<file path="config.mk">
export PLATFORM = asap7
export DESIGN_NAME = axi4_frame_writer
export DESIGN_NICKNAME = d
export VERILOG_FILES = /design/src/rtl/axi4_frame_writer.sv
export SDC_FILE = /design/constraint.sdc
export NUM_CORES = 1
export LEC_CHECK = 0
export ABC_CLOCK_PERIOD_IN_PS = 565
export BUFFER_PORTS_ARGS = -buffer_cell BUFx2_ASAP7_75t_R
export CELL_PAD_IN_SITES_DETAIL_PLACEMENT = 0
export CELL_PAD_IN_SITES_GLOBAL_PLACEMENT = 1
export CORE_ASPECT_RATIO = 1.25
export CORE_MARGIN = 1.5
export CORE_UTILIZATION = 31
export CORNER = BC
export DETAILED_ROUTE_END_ITERATION = 8
export PLACE_DENSITY = 0.84
export SYNTH_ARGS = -nofsm -noshare
export SYNTH_HDL_FRONTEND = slang
export SYNTH_SLANG_ARGS = --single-unit
</file>
<file path="constraint.sdc">
# times in ps, capacitances in fF
create_clock -name clk_100Mhz -period 565 [get_ports clk_100Mhz]
set_clock_uncertainty 15 [all_clocks]
set_input_delay 28.25 -clock clk_100Mhz [delete_from_list [all_inputs] [get_ports clk_100Mhz]]
set_output_delay 28.25 -clock clk_100Mhz [all_outputs]
set_load 1 [all_outputs]
</file>
<file path="src/rtl/axi4_frame_writer.sv">
// AXI4 write master: streams 64-bit packed pixels from a FWFT FIFO into DDR as
// 64-beat INCR bursts, one frame per double-buffer half, then hands the half to the reader.
module axi4_frame_writer #(
  parameter int                        AXI_ADDR_WIDTH   = 32,
  parameter int                        AXI_DATA_WIDTH   = 64,
  parameter int                        BURSTS_PER_FRAME = 300,
  parameter logic [AXI_ADDR_WIDTH-1:0] BUF0_ADDR        = 32'h0100_0000,
  parameter logic [AXI_ADDR_WIDTH-1:0] BUF1_ADDR        = 32'h0110_0000
) (
  input  logic                        clk_100Mhz,
  input  logic                        rst,
  input  logic                        frame_start,
  input  logic [AXI_DATA_WIDTH-1:0]   in_data,
  input  logic                        in_empty,
  input  logic                        in_burst_avail,
  output logic                        in_rd_en,
  output logic [AXI_ADDR_WIDTH-1:0]   AWADDR,
  output logic                        AWVALID,
  input  logic                        AWREADY,
  output logic [7:0]                  AWLEN,
  output logic [2:0]                  AWSIZE,
  output logic [1:0]                  AWBURST,
  output logic [3:0]                  AWCACHE,
  output logic [AXI_DATA_WIDTH-1:0]   WDATA,
  output logic [7:0]                  WSTRB,
  output logic                        WVALID,
  input  logic                        WREADY,
  output logic                        WLAST,
  input  logic                        BVALID,
  output logic                        BREADY,
  input  logic [1:0]                  BRESP,
  output logic                        buf_select,
  output logic                        frame_done,
  output logic                        bresp_err,
  output logic                        sync_err,
  output logic [2:0]                  state,
  output logic [8:0]                  burst_idx
);

  typedef enum logic [2:0] {
    IDLE       = 3'd0,
    WAIT_DATA  = 3'd1,
    ADDR_SEND  = 3'd2,
    DATA_WRITE = 3'd3,
    RESP_WAIT  = 3'd4,
    FRAME_END  = 3'd5
  } state_e;

  localparam logic [8:0] BPF = 9'(BURSTS_PER_FRAME);

  state_e                      state_q, state_d;
  logic [8:0]                  burst_idx_q, burst_idx_d;
  logic [5:0]                  beat_q, beat_d;
  logic [AXI_ADDR_WIDTH-1:0]   awaddr_q, awaddr_d;
  logic                        buf_sel_q, buf_sel_d;
  logic                        frame_done_q, frame_done_d;
  logic                        bresp_err_q, bresp_err_d;
  logic                        sync_err_q, sync_err_d;
  logic                        resync_q, resync_d;

  logic                        w_valid_s;
  logic                        w_hs_s;
  logic [8:0]                  burst_inc_s;
  logic [AXI_ADDR_WIDTH-1:0]   wr_base_s;

  assign w_valid_s   = (state_q == DATA_WRITE) & ~in_empty;
  assign w_hs_s      = w_valid_s & WREADY;
  assign burst_inc_s = burst_idx_q + 9'd1;
  // Always target the half the reader is not displaying.
  assign wr_base_s   = buf_sel_q ? BUF0_ADDR : BUF1_ADDR;

  assign AWADDR     = awaddr_q;
  assign AWVALID    = (state_q == ADDR_SEND);
  assign AWLEN      = 8'd63;
  assign AWSIZE     = 3'b011;
  assign AWBURST    = 2'b01;
  assign AWCACHE    = 4'b1111;
  assign WDATA      = in_data;
  assign WSTRB      = 8'hFF;
  assign WVALID     = w_valid_s;
  assign WLAST      = (beat_q == 6'd63) & w_valid_s;
  assign in_rd_en   = w_hs_s;
  assign BREADY     = (state_q == RESP_WAIT);
  assign buf_select = buf_sel_q;
  assign frame_done = frame_done_q;
  assign bresp_err  = bresp_err_q;
  assign sync_err   = sync_err_q;
  assign state      = state_q;
  assign burst_idx  = burst_idx_q;

  always_ff @(posedge clk_100Mhz or posedge rst) begin
    if (rst) begin
      state_q      <= IDLE;
      burst_idx_q  <= 9'd0;
      beat_q       <= 6'd0;
      awaddr_q     <= BUF1_ADDR;
      buf_sel_q    <= 1'b0;
      frame_done_q <= 1'b0;
      bresp_err_q  <= 1'b0;
      sync_err_q   <= 1'b0;
      resync_q     <= 1'b0;
    end else begin
      state_q      <= state_d;
      burst_idx_q  <= burst_idx_d;
      beat_q       <= beat_d;
      awaddr_q     <= awaddr_d;
      buf_sel_q    <= buf_sel_d;
      frame_done_q <= frame_done_d;
      bresp_err_q  <= bresp_err_d;
      sync_err_q   <= sync_err_d;
      resync_q     <= resync_d;
    end
  end

  always_comb begin
    state_d      = state_q;
    burst_idx_d  = burst_idx_q;
    beat_d       = beat_q;
    awaddr_d     = awaddr_q;
    buf_sel_d    = buf_sel_q;
    frame_done_d = 1'b0;
    bresp_err_d  = bresp_err_q;
    sync_err_d   = sync_err_q;
    resync_d     = resync_q;

    // A frame_start seen while busy is remembered; the states below decide
    // when it can be honoured without breaking an in-flight burst.
    if (frame_start && (state_q != IDLE)) begin
      sync_err_d = 1'b1;
      resync_d   = 1'b1;
    end else begin
      sync_err_d = sync_err_q;
    end

    case (state_q)
      IDLE: begin
        if (frame_start) begin
          burst_idx_d = 9'd0;
          state_d     = WAIT_DATA;
        end else begin
          state_d = IDLE;
        end
      end

      WAIT_DATA: begin
        if (frame_start) begin
          // No burst in flight: restart the frame at once.
          burst_idx_d = 9'd0;
          resync_d    = 1'b0;
        end else if (in_burst_avail) begin
          awaddr_d = wr_base_s + AXI_ADDR_WIDTH'({burst_idx_q, 9'd0});
          state_d  = ADDR_SEND;
        end else begin
          state_d = WAIT_DATA;
        end
      end

      ADDR_SEND: begin
        if (AWREADY) begin
          beat_d  = 6'd0;
          state_d = DATA_WRITE;
        end else begin
          state_d = ADDR_SEND;
        end
      end

      DATA_WRITE: begin
        if (w_hs_s) begin
          beat_d = beat_q + 6'd1;
          if (beat_q == 6'd63) begin
            state_d = RESP_WAIT;
          end else begin
            state_d = DATA_WRITE;
          end
        end else begin
          state_d = DATA_WRITE;
        end
      end

      RESP_WAIT: begin
        if (BVALID) begin
          if (BRESP != 2'b00) begin
            bresp_err_d = 1'b1;
          end else begin
            bresp_err_d = bresp_err_q;
          end
          if (resync_q || frame_start) begin
            // Partial frame dropped; rewrite the same half from the top.
            burst_idx_d = 9'd0;
            resync_d    = 1'b0;
            state_d     = WAIT_DATA;
          end else if (burst_inc_s == BPF) begin
            burst_idx_d  = burst_inc_s;
            buf_sel_d    = ~buf_sel_q;
            frame_done_d = 1'b1;
            state_d      = FRAME_END;
          end else begin
            burst_idx_d = burst_inc_s;
            state_d     = WAIT_DATA;
          end
        end else begin
          state_d = RESP_WAIT;
        end
      end

      FRAME_END: begin
        burst_idx_d = 9'd0;
        resync_d    = 1'b0;
        if (frame_start) begin
          state_d = WAIT_DATA;
        end else begin
          state_d = IDLE;
        end
      end

      default: begin
        state_d = IDLE;
      end
    endcase
  end

endmodule

</file>
==> flow_metrics.py, run 1 <==
metrics = {
    "worst_hold_path": {
        "hp-class": "primary input to register",
    },
    "layout": {
        "instances_no_fill": 413,
        "final_nets": 400,
        "syn2layout_area_growth_pct": 4.40,
        "final_core_util": 0.334,
        "num-fill-cells": 551,
        "drive_gt1_frac": 0.269,
        "diodes": 0,
    },
    "die": {
        "core_sq_um": 111,
        "num_rows": 43,
        "die-area_sq_um": 188,
        "io_pins": 216,
        "die_h_microns": 15.0,
        "start_util": 0.320,
        "die_w_microns": 12.6,
    },
    "sta": {
        "finalCritPeriodShare": 0.533,
        "maxSlewViolCount": 0,
        "tightest_slew_ps": 220,
        "fin_setup_tns_ps": 0,
        "finalCriticalPeriod_ps": 301,
        "setup_viol": 0,
        "timing.fmax_ghz": 3.32,
        "slew_headroom": 0.313,
        "finalHoldViolations": 0,
        "rsz0062_at_grt": "no",
    },
    "logic_synthesis": {
        "yosys.cell_types.count": 34,
        "synth_seq_cells": 33,
        "ys_warn_count": 1,
        "async_flop_share": 1.00,
        "synth_seq_area_share": 0.352,
        "syn_inst": 314,
        "ys.flop_type": "DFFASRHQNx1",
        "synth.avg_cell_area_sq_um": 0.113,
        "netlist_area_sq_um": 35.5,
    },
    "pwr": {
        "clkPwrFrac": 0.228,
        "switchingPower_uw": 119,
        "p_seq_frac": 0.347,
        "leakage_uw": 0.0164,
        "power_frac_comb": 0.425,
        "ir_worst_vdd_v": 0.00240,
        "total_power_uw": 344,
        "p_int_uw": 226,
        "swShare": 0.345,
        "power.density_nw_per_um2": 9290,
    },
    "setup_path": {
        "crit_arrival_ps": 258,
        "path_max_fanout": 24,
        "crit_required_ps": 522,
        "critPathCaptureType": "primary output",
        "critPathKind": "register to primary output",
        "worstSetupStartpointType": "register",
    },
    "route": {
        "post_drt_wl_per_cell_microns": 1.79,
        "drtIter0Drc": 29,
        "drc": 0,
        "vias": 2488,
        "ant_nets": 0,
        "drt-total-wl_microns": 738,
        "route.m3.wl_microns": 344,
        "wl_m2_microns": 248,
        "wl_m4_microns": 82,
        "vias_per_cell": 6.02,
        "firstDrtPassIters": 2,
    },
    "clock_network": {
        "cts.path.max_buffers": 2,
        "root_buffer": "BUFx4",
        "htreeDepth": 2,
        "clock_sinks": 33,
        "clk_pin_slew_ps": 16,
        "tritoncts": "built",
        "clk_latency_ps": 42,
        "cts_buffers": 5,
    },
    "placement": {
        "port_buffers": 40,
        "gp_congestion": 0.568,
        "hpwlAfterDp_microns": 586,
        "numPlacedInstances": 401,
    },
    "grt": {
        "grt_max_degree": 34,
        "grt-ovfl-total": 0,
        "grt_util_all_layers": 0.0466,
        "grt_pass1_vias": 2277,
        "grt_pass1_wl_microns": 1160,
    },
    "flow_run": {
        "drv_cap": 0,
    },
    "outcome": {
        "outcome": "finished clean",
    },
}
-- kinds of logic after synthesis --
family | Yosys count | share of synthesized area
simple gates | 56 | 0.158
xor+xnor | 1 | 0.00452
other cells | 2 | 0.00246
buf+inv | 157 | 0.293
compound gates | 65 | 0.190
flops | 33 | 0.352
-- power by group through the flow --
stage,clock network (uW),registers [uW],logic [uW]
floorplan,0,117,137
global placement,0,121,145
detailed placement,0,121,147
CTS,78.9,119,148
global route,81.0,121,156
finish,78.7,119,146
-- final cells by class --
class                      count  area (sq um)  share of cell area
sequential                    33          12.5               0.338
multi-input combinational    122          12.5               0.337
tie                           80          3.50              0.0944
timing repair buffer          44          3.21              0.0865
tap                           86          2.51              0.0677
inverter                      40          1.79              0.0484
clock buffer                   8          1.05              0.0283
-- placed cells by master, fill, tap and decap left out --
cell / count
AND3x1: 10
OR5x1: 1
OA22x2: 1
OR4x1: 8
NOR3x1: 1
OR3x1: 4
AND5x2: 1
AOI21x1: 1
AO22x1: 2
AOI221x1: 1
OR3x4: 1
TIELOx1: 25
DFFASRHQNx1: 33
INVx2: 3
OR3x2: 1
XNOR2x2: 1
OR2x6: 1
NOR2x1: 11
OA21x2: 16
AO221x1: 1
AND4x1: 3
INVx1: 37
AND5x1: 3
BUFx2: 45
BUFx12: 2
BUFx4: 5
AO32x1: 6
AO21x1: 27
NAND2x1: 4
TIEHIx1: 55
OR2x2: 4
OA211x2: 4
OAI21x1: 6
AND2x2: 3
-- worst max-delay path: stages, from the launching register on --
cell and delay (ps):
DFFASRHQNx1 99, INVx2 24, OR3x1 33, OR3x4 36, INVx1 7, BUFx2 13
-- synthesized netlist by cell type, drive strengths merged, types with 2 or more instances --
| cell | n | area, sq um |
|---|---|---|
| AO32 | 6 | 0.700 |
| AO21 | 27 | 2.36 |
| OA21 | 16 | 1.63 |
| OR4 | 8 | 0.816 |
| OR2 | 5 | 0.525 |
| OR3 | 6 | 0.583 |
| AO22 | 2 | 0.262 |
| INV | 40 | 1.79 |
| AND5 | 4 | 0.642 |
| AND3 | 10 | 0.875 |
| NOR2 | 11 | 0.962 |
| AND2 | 3 | 0.262 |
| OAI21 | 6 | 0.700 |
| DFFASRHQN | 33 | 12.5 |
| OA211 | 4 | 0.467 |
| AND4 | 3 | 0.306 |
| NAND2 | 4 | 0.350 |
| BUF | 117 | 8.62 |
-- stage by stage --
step                cell area (sq um)  hold slack (ps)  worst slack [ps]
detailed placement               35.7             26.6               305
CTS                              37.1             1.77               265
floorplan                        38.9             18.1               359
global placement                 35.7             25.7               309
global route                     37.1             1.76               254
finish                           37.1             2.23               264
-- sequential cells by signal, indices dropped and copies added (netlist names) --
signal and flops:
AWADDR 10, burst_idx 9, sync_err 1, state 3
bresp_err 1, beat_q 6, frame_done 1, resync_q 1
buf_select 1
-- metal layers --
metal | vias up | part of all wire | global-route usage
M4 | 134 | 0.11 | 0.0207
M7 | - | 0 | 0
M6 | 0 | 0.0027 | 0.00261
M2 | 1240 | 0.34 | 0.0887
M3 | 226 | 0.47 | 0.0900
M5 | 20 | 0.081 | 0.0285
M1 | 868 | - | -
-- final timing paths --
path | startpoint | endpoint | slack [ps] | depth (start not counted)
worst max-delay path | state[2] | WLAST | 264 | 5
worst min-delay path | frame_start | resync_q | 2 | 3
worst max register to register | state[2] | burst_idx[8] | 301 | 5
worst min register to register | burst_idx[8] | burst_idx[8] | 27 | 1
max in group asynchronous | rst | AWADDR[20] | 437 | 2
min in group asynchronous | rst | bresp_err | 20 | 2
-- timing repair --
action                     in CTS  in global routing
hold endpoints to repair        4                  0
setup buffers                   0                  0
resized for setup               0                  0
hold buffers                    4                  0
setup endpoints to repair       0                  0
Note: power is estimated with default switching activity, not from simulation.
==> inputs of run 2 (changes only) <==
==> config.mk (replaced) <==
export PLATFORM = asap7
export DESIGN_NAME = axi4_frame_writer
export DESIGN_NICKNAME = d
export VERILOG_FILES = /design/src/rtl/axi4_frame_writer.sv
export SDC_FILE = /design/constraint.sdc
export NUM_CORES = 1
export LEC_CHECK = 0
export ABC_AREA = 1
export ABC_CLOCK_PERIOD_IN_PS = 255
export BUFFER_PORTS_ARGS = -buffer_cell BUFx2_ASAP7_75t_R
export CELL_PAD_IN_SITES_DETAIL_PLACEMENT = 0
export CELL_PAD_IN_SITES_GLOBAL_PLACEMENT = 1
export CORE_ASPECT_RATIO = 1.25
export CORE_MARGIN = 1.5
export CORE_UTILIZATION = 26
export CORNER = BC
export DETAILED_ROUTE_END_ITERATION = 8
export PLACE_DENSITY = 0.75
export SYNTH_ARGS = -nofsm -noshare
export SYNTH_HDL_FRONTEND = slang
export SYNTH_SLANG_ARGS = --single-unit
==> constraint.sdc (replaced) <==
# times in ps, capacitances in fF
create_clock -name clk_100Mhz -period 255 [get_ports clk_100Mhz]
set_clock_uncertainty 15 [all_clocks]
set_input_delay 12.75 -clock clk_100Mhz [delete_from_list [all_inputs] [get_ports clk_100Mhz]]
set_output_delay 12.75 -clock clk_100Mhz [all_outputs]
set_load 1 [all_outputs]
==> run 2 against run 1 <==
Compared with the run above: global-route usage is 1.0 points lower; routed wire length fell by 10%; non-clock buffer count grew 12; register-to-register slack got worse by 270 ps; critical endpoint is now burst_idx[4]; largest power group unchanged; sequential power is 62% higher.
==> flow_metrics.py, run 2 <==
metrics = {
    "outcome": {
        "outcome": "finished clean",
    },
    "die": {
        "core_sq_um": 132,
        "start_util": 0.269,
        "die-area_sq_um": 216,
        "num_rows": 47,
        "die_w_microns": 13.5,
        "io_pins": 216,
        "die_h_microns": 16.1,
    },
    "route": {
        "drtIter0Drc": 28,
        "ant_nets": 0,
        "vias": 2227,
        "wl_m2_microns": 243,
        "vias_per_cell": 5.07,
        "drt-total-wl_microns": 662,
        "post_drt_wl_per_cell_microns": 1.51,
        "firstDrtPassIters": 2,
        "wl_m4_microns": 84,
        "route.m3.wl_microns": 297,
        "drc": 0,
    },
    "sta": {
        "timing.fmax_ghz": 4.38,
        "slew_headroom": 0.565,
        "finalHoldViolations": 0,
        "finalCriticalPeriod_ps": 228,
        "finalCritPeriodShare": 0.894,
        "maxSlewViolCount": 0,
        "fin_setup_tns_ps": 0,
        "tightest_slew_ps": 139,
        "setup_viol": 0,
        "rsz0062_at_grt": "no",
    },
    "layout": {
        "syn2layout_area_growth_pct": 6.80,
        "finalInstanceArea_sq_um": 38.0,
        "drive_gt1_frac": 0.264,
        "final_nets": 418,
        "instances_no_fill": 439,
        "layout_common_cells": "TIEHIx1, BUFx2, INVx1",
        "final_core_util": 0.287,
        "largest_reg_flops": 10,
        "diodes": 0,
    },
    "clock_network": {
        "cts.path.max_buffers": 2,
        "root_buffer": "BUFx4",
        "cts_resized": 0,
        "tritoncts": "built",
        "cts_buffers": 5,
        "htreeDepth": 2,
        "clk_pin_slew_ps": 18,
        "clk_latency_ps": 41,
        "clock_sinks": 33,
    },
    "placement": {
        "port_buffers": 40,
        "post_dp_cell_area_sq_um": 36.1,
        "gp_congestion": 0.529,
        "hpwlAfterDp_microns": 551,
        "numPlacedInstances": 417,
    },
    "logic_synthesis": {
        "synth_seq_area_share": 0.352,
        "netlist_area_sq_um": 35.6,
        "ys_warn_count": 1,
        "synth_seq_cells": 33,
        "async_flop_share": 1.00,
        "yosys.cell_types.count": 30,
        "synth_top_area_share": 0.352,
        "syn_inst": 319,
        "synth_area_leaders": "DFFASRHQNx1, BUFx2, NOR2x1, INVx1, NAND2x1",
        "ys.flop_type": "DFFASRHQNx1",
        "synth.avg_cell_area_sq_um": 0.111,
        "yosysMostFrequentCell": "BUFx2",
        "synth_top_cell_by_area": "DFFASRHQNx1",
        "synthTopCellsByCount": "BUFx2, INVx1, DFFASRHQNx1",
    },
    "grt": {
        "grt_pass1_vias": 2067,
        "grt_pass1_wl_microns": 1010,
        "grt_util_all_layers": 0.0361,
        "grt_max_degree": 23,
        "grt-ovfl-total": 0,
    },
    "setup_path": {
        "crit_required_ps": 276,
        "path_max_fanout": 12,
        "crit_buf_inv": 1,
        "crit_arrival_ps": 249,
        "critPathKind": "register to register",
        "worstPathCellList": "INVx4, AND3x1, AO21x1, NOR2x1, AO22x1",
        "critical_path.top_delay_family": "compound AO/OA/AOI/OAI gates",
        "critPathSlowestCell": "DFFASRHQNx1",
        "max_stage_delay_ps": 63,
        "worstSetupStartpointType": "register",
        "critPathCaptureType": "register",
    },
    "pwr": {
        "p_seq_frac": 0.349,
        "swShare": 0.395,
        "p_int_uw": 334,
        "switchingPower_uw": 218,
        "leakage_uw": 0.0174,
        "ir_worst_vdd_v": 0.00334,
        "clkPwrFrac": 0.252,
        "power.density_nw_per_um2": 14500,
        "power_frac_comb": 0.399,
    },
    "worst_hold_path": {
        "hp-class": "primary input to async pin",
    },
    "flow_run": {
        "drv_cap": 0,
    },
}
run 2: cell types whose count changed after synthesis, moves of 5 or more:
cell / before / now
OA21x2: 16 / 7
NAND2x1: 4 / 21
OR4x1: 8 / 1
AO21x1: 27 / 20
INVx1: 37 / 42
AO32x1: 6 / 1
NOR2x1: 11 / 28
run 2: final timing paths:
| kind | startpoint | cells past startpoint | to | slack, ps |
|---|---|---|---|---|
| max | state[2] | 5 | burst_idx[4] | 27 |
| min | rst | 3 | burst_idx[8] | 0.3 |
| max reg2reg | state[2] | 5 | burst_idx[4] | 27 |
| min reg2reg | sync_err | 1 | sync_err | 22 |
| max in group asynchronous | rst | 4 | state[0] | 158 |
| min in group clk_100Mhz | BVALID | 5 | bresp_err | 1 |
run 2: metal layers:
layer / share of wire / track usage
M4: 0.13 / 0.0239
M7: 0 / 0
M3: 0.45 / 0.0677
M2: 0.37 / 0.0720
M6: 0.0045 / 0.00442
M5: 0.050 / 0.0114
run 2: final cells by class:
type / instances / area, sq um
Multi-Input combinational cell: 120 / 12.0
Timing Repair Buffer: 56 / 4.11
Inverter: 48 / 2.30
Tap cell: 94 / 2.74
Sequential cell: 33 / 12.5
Fill cell: 671 / 94.3
Clock buffer: 7 / 0.758
Tie cell: 80 / 3.50
Clock inverter: 1 / 0.0729
run 2: kinds of logic (layout without fill, tap and decap cells):
logic type	Yosys count	after routing	share of synthesized area
other	2	80	0.00246
buffers and inverters	164	112	0.309
DFF	33	33	0.352
and+or+nand+nor	76	76	0.208
xor gates and xnor gates	2	2	0.00902
AOI/OAI and AO/OA	42	42	0.120
run 2: power groups by stage:
stage,clock network (uW),registers (uW),logic [uW]
after floorplan,0,195,226
after global placement,0,196,212
after detailed placement,0,197,214
after CTS,141,193,221
after global routing,145,195,233
final,139,193,220
run 2: stage by stage:
stage	hold WS, ps	power (uW)	worst slack [ps]
floorplan	-0.337	421	49.0
global placement	10.5	409	31.8
detailed placement	10.5	410	29.2
finish	0.271	551	26.9
CTS	0.210	555	26.0
global route	1.63	573	14.9
run 2: worst min-delay path, stage by stage:
cell and delay, ps:
BUFx2 10, BUFx2 12, INVx1 50
run 2: repair_timing:
action / in CTS / in global routing
hold endpoints to repair: 27 / 0
hold buffers: 14 / 0
setup buffers: 0 / 0
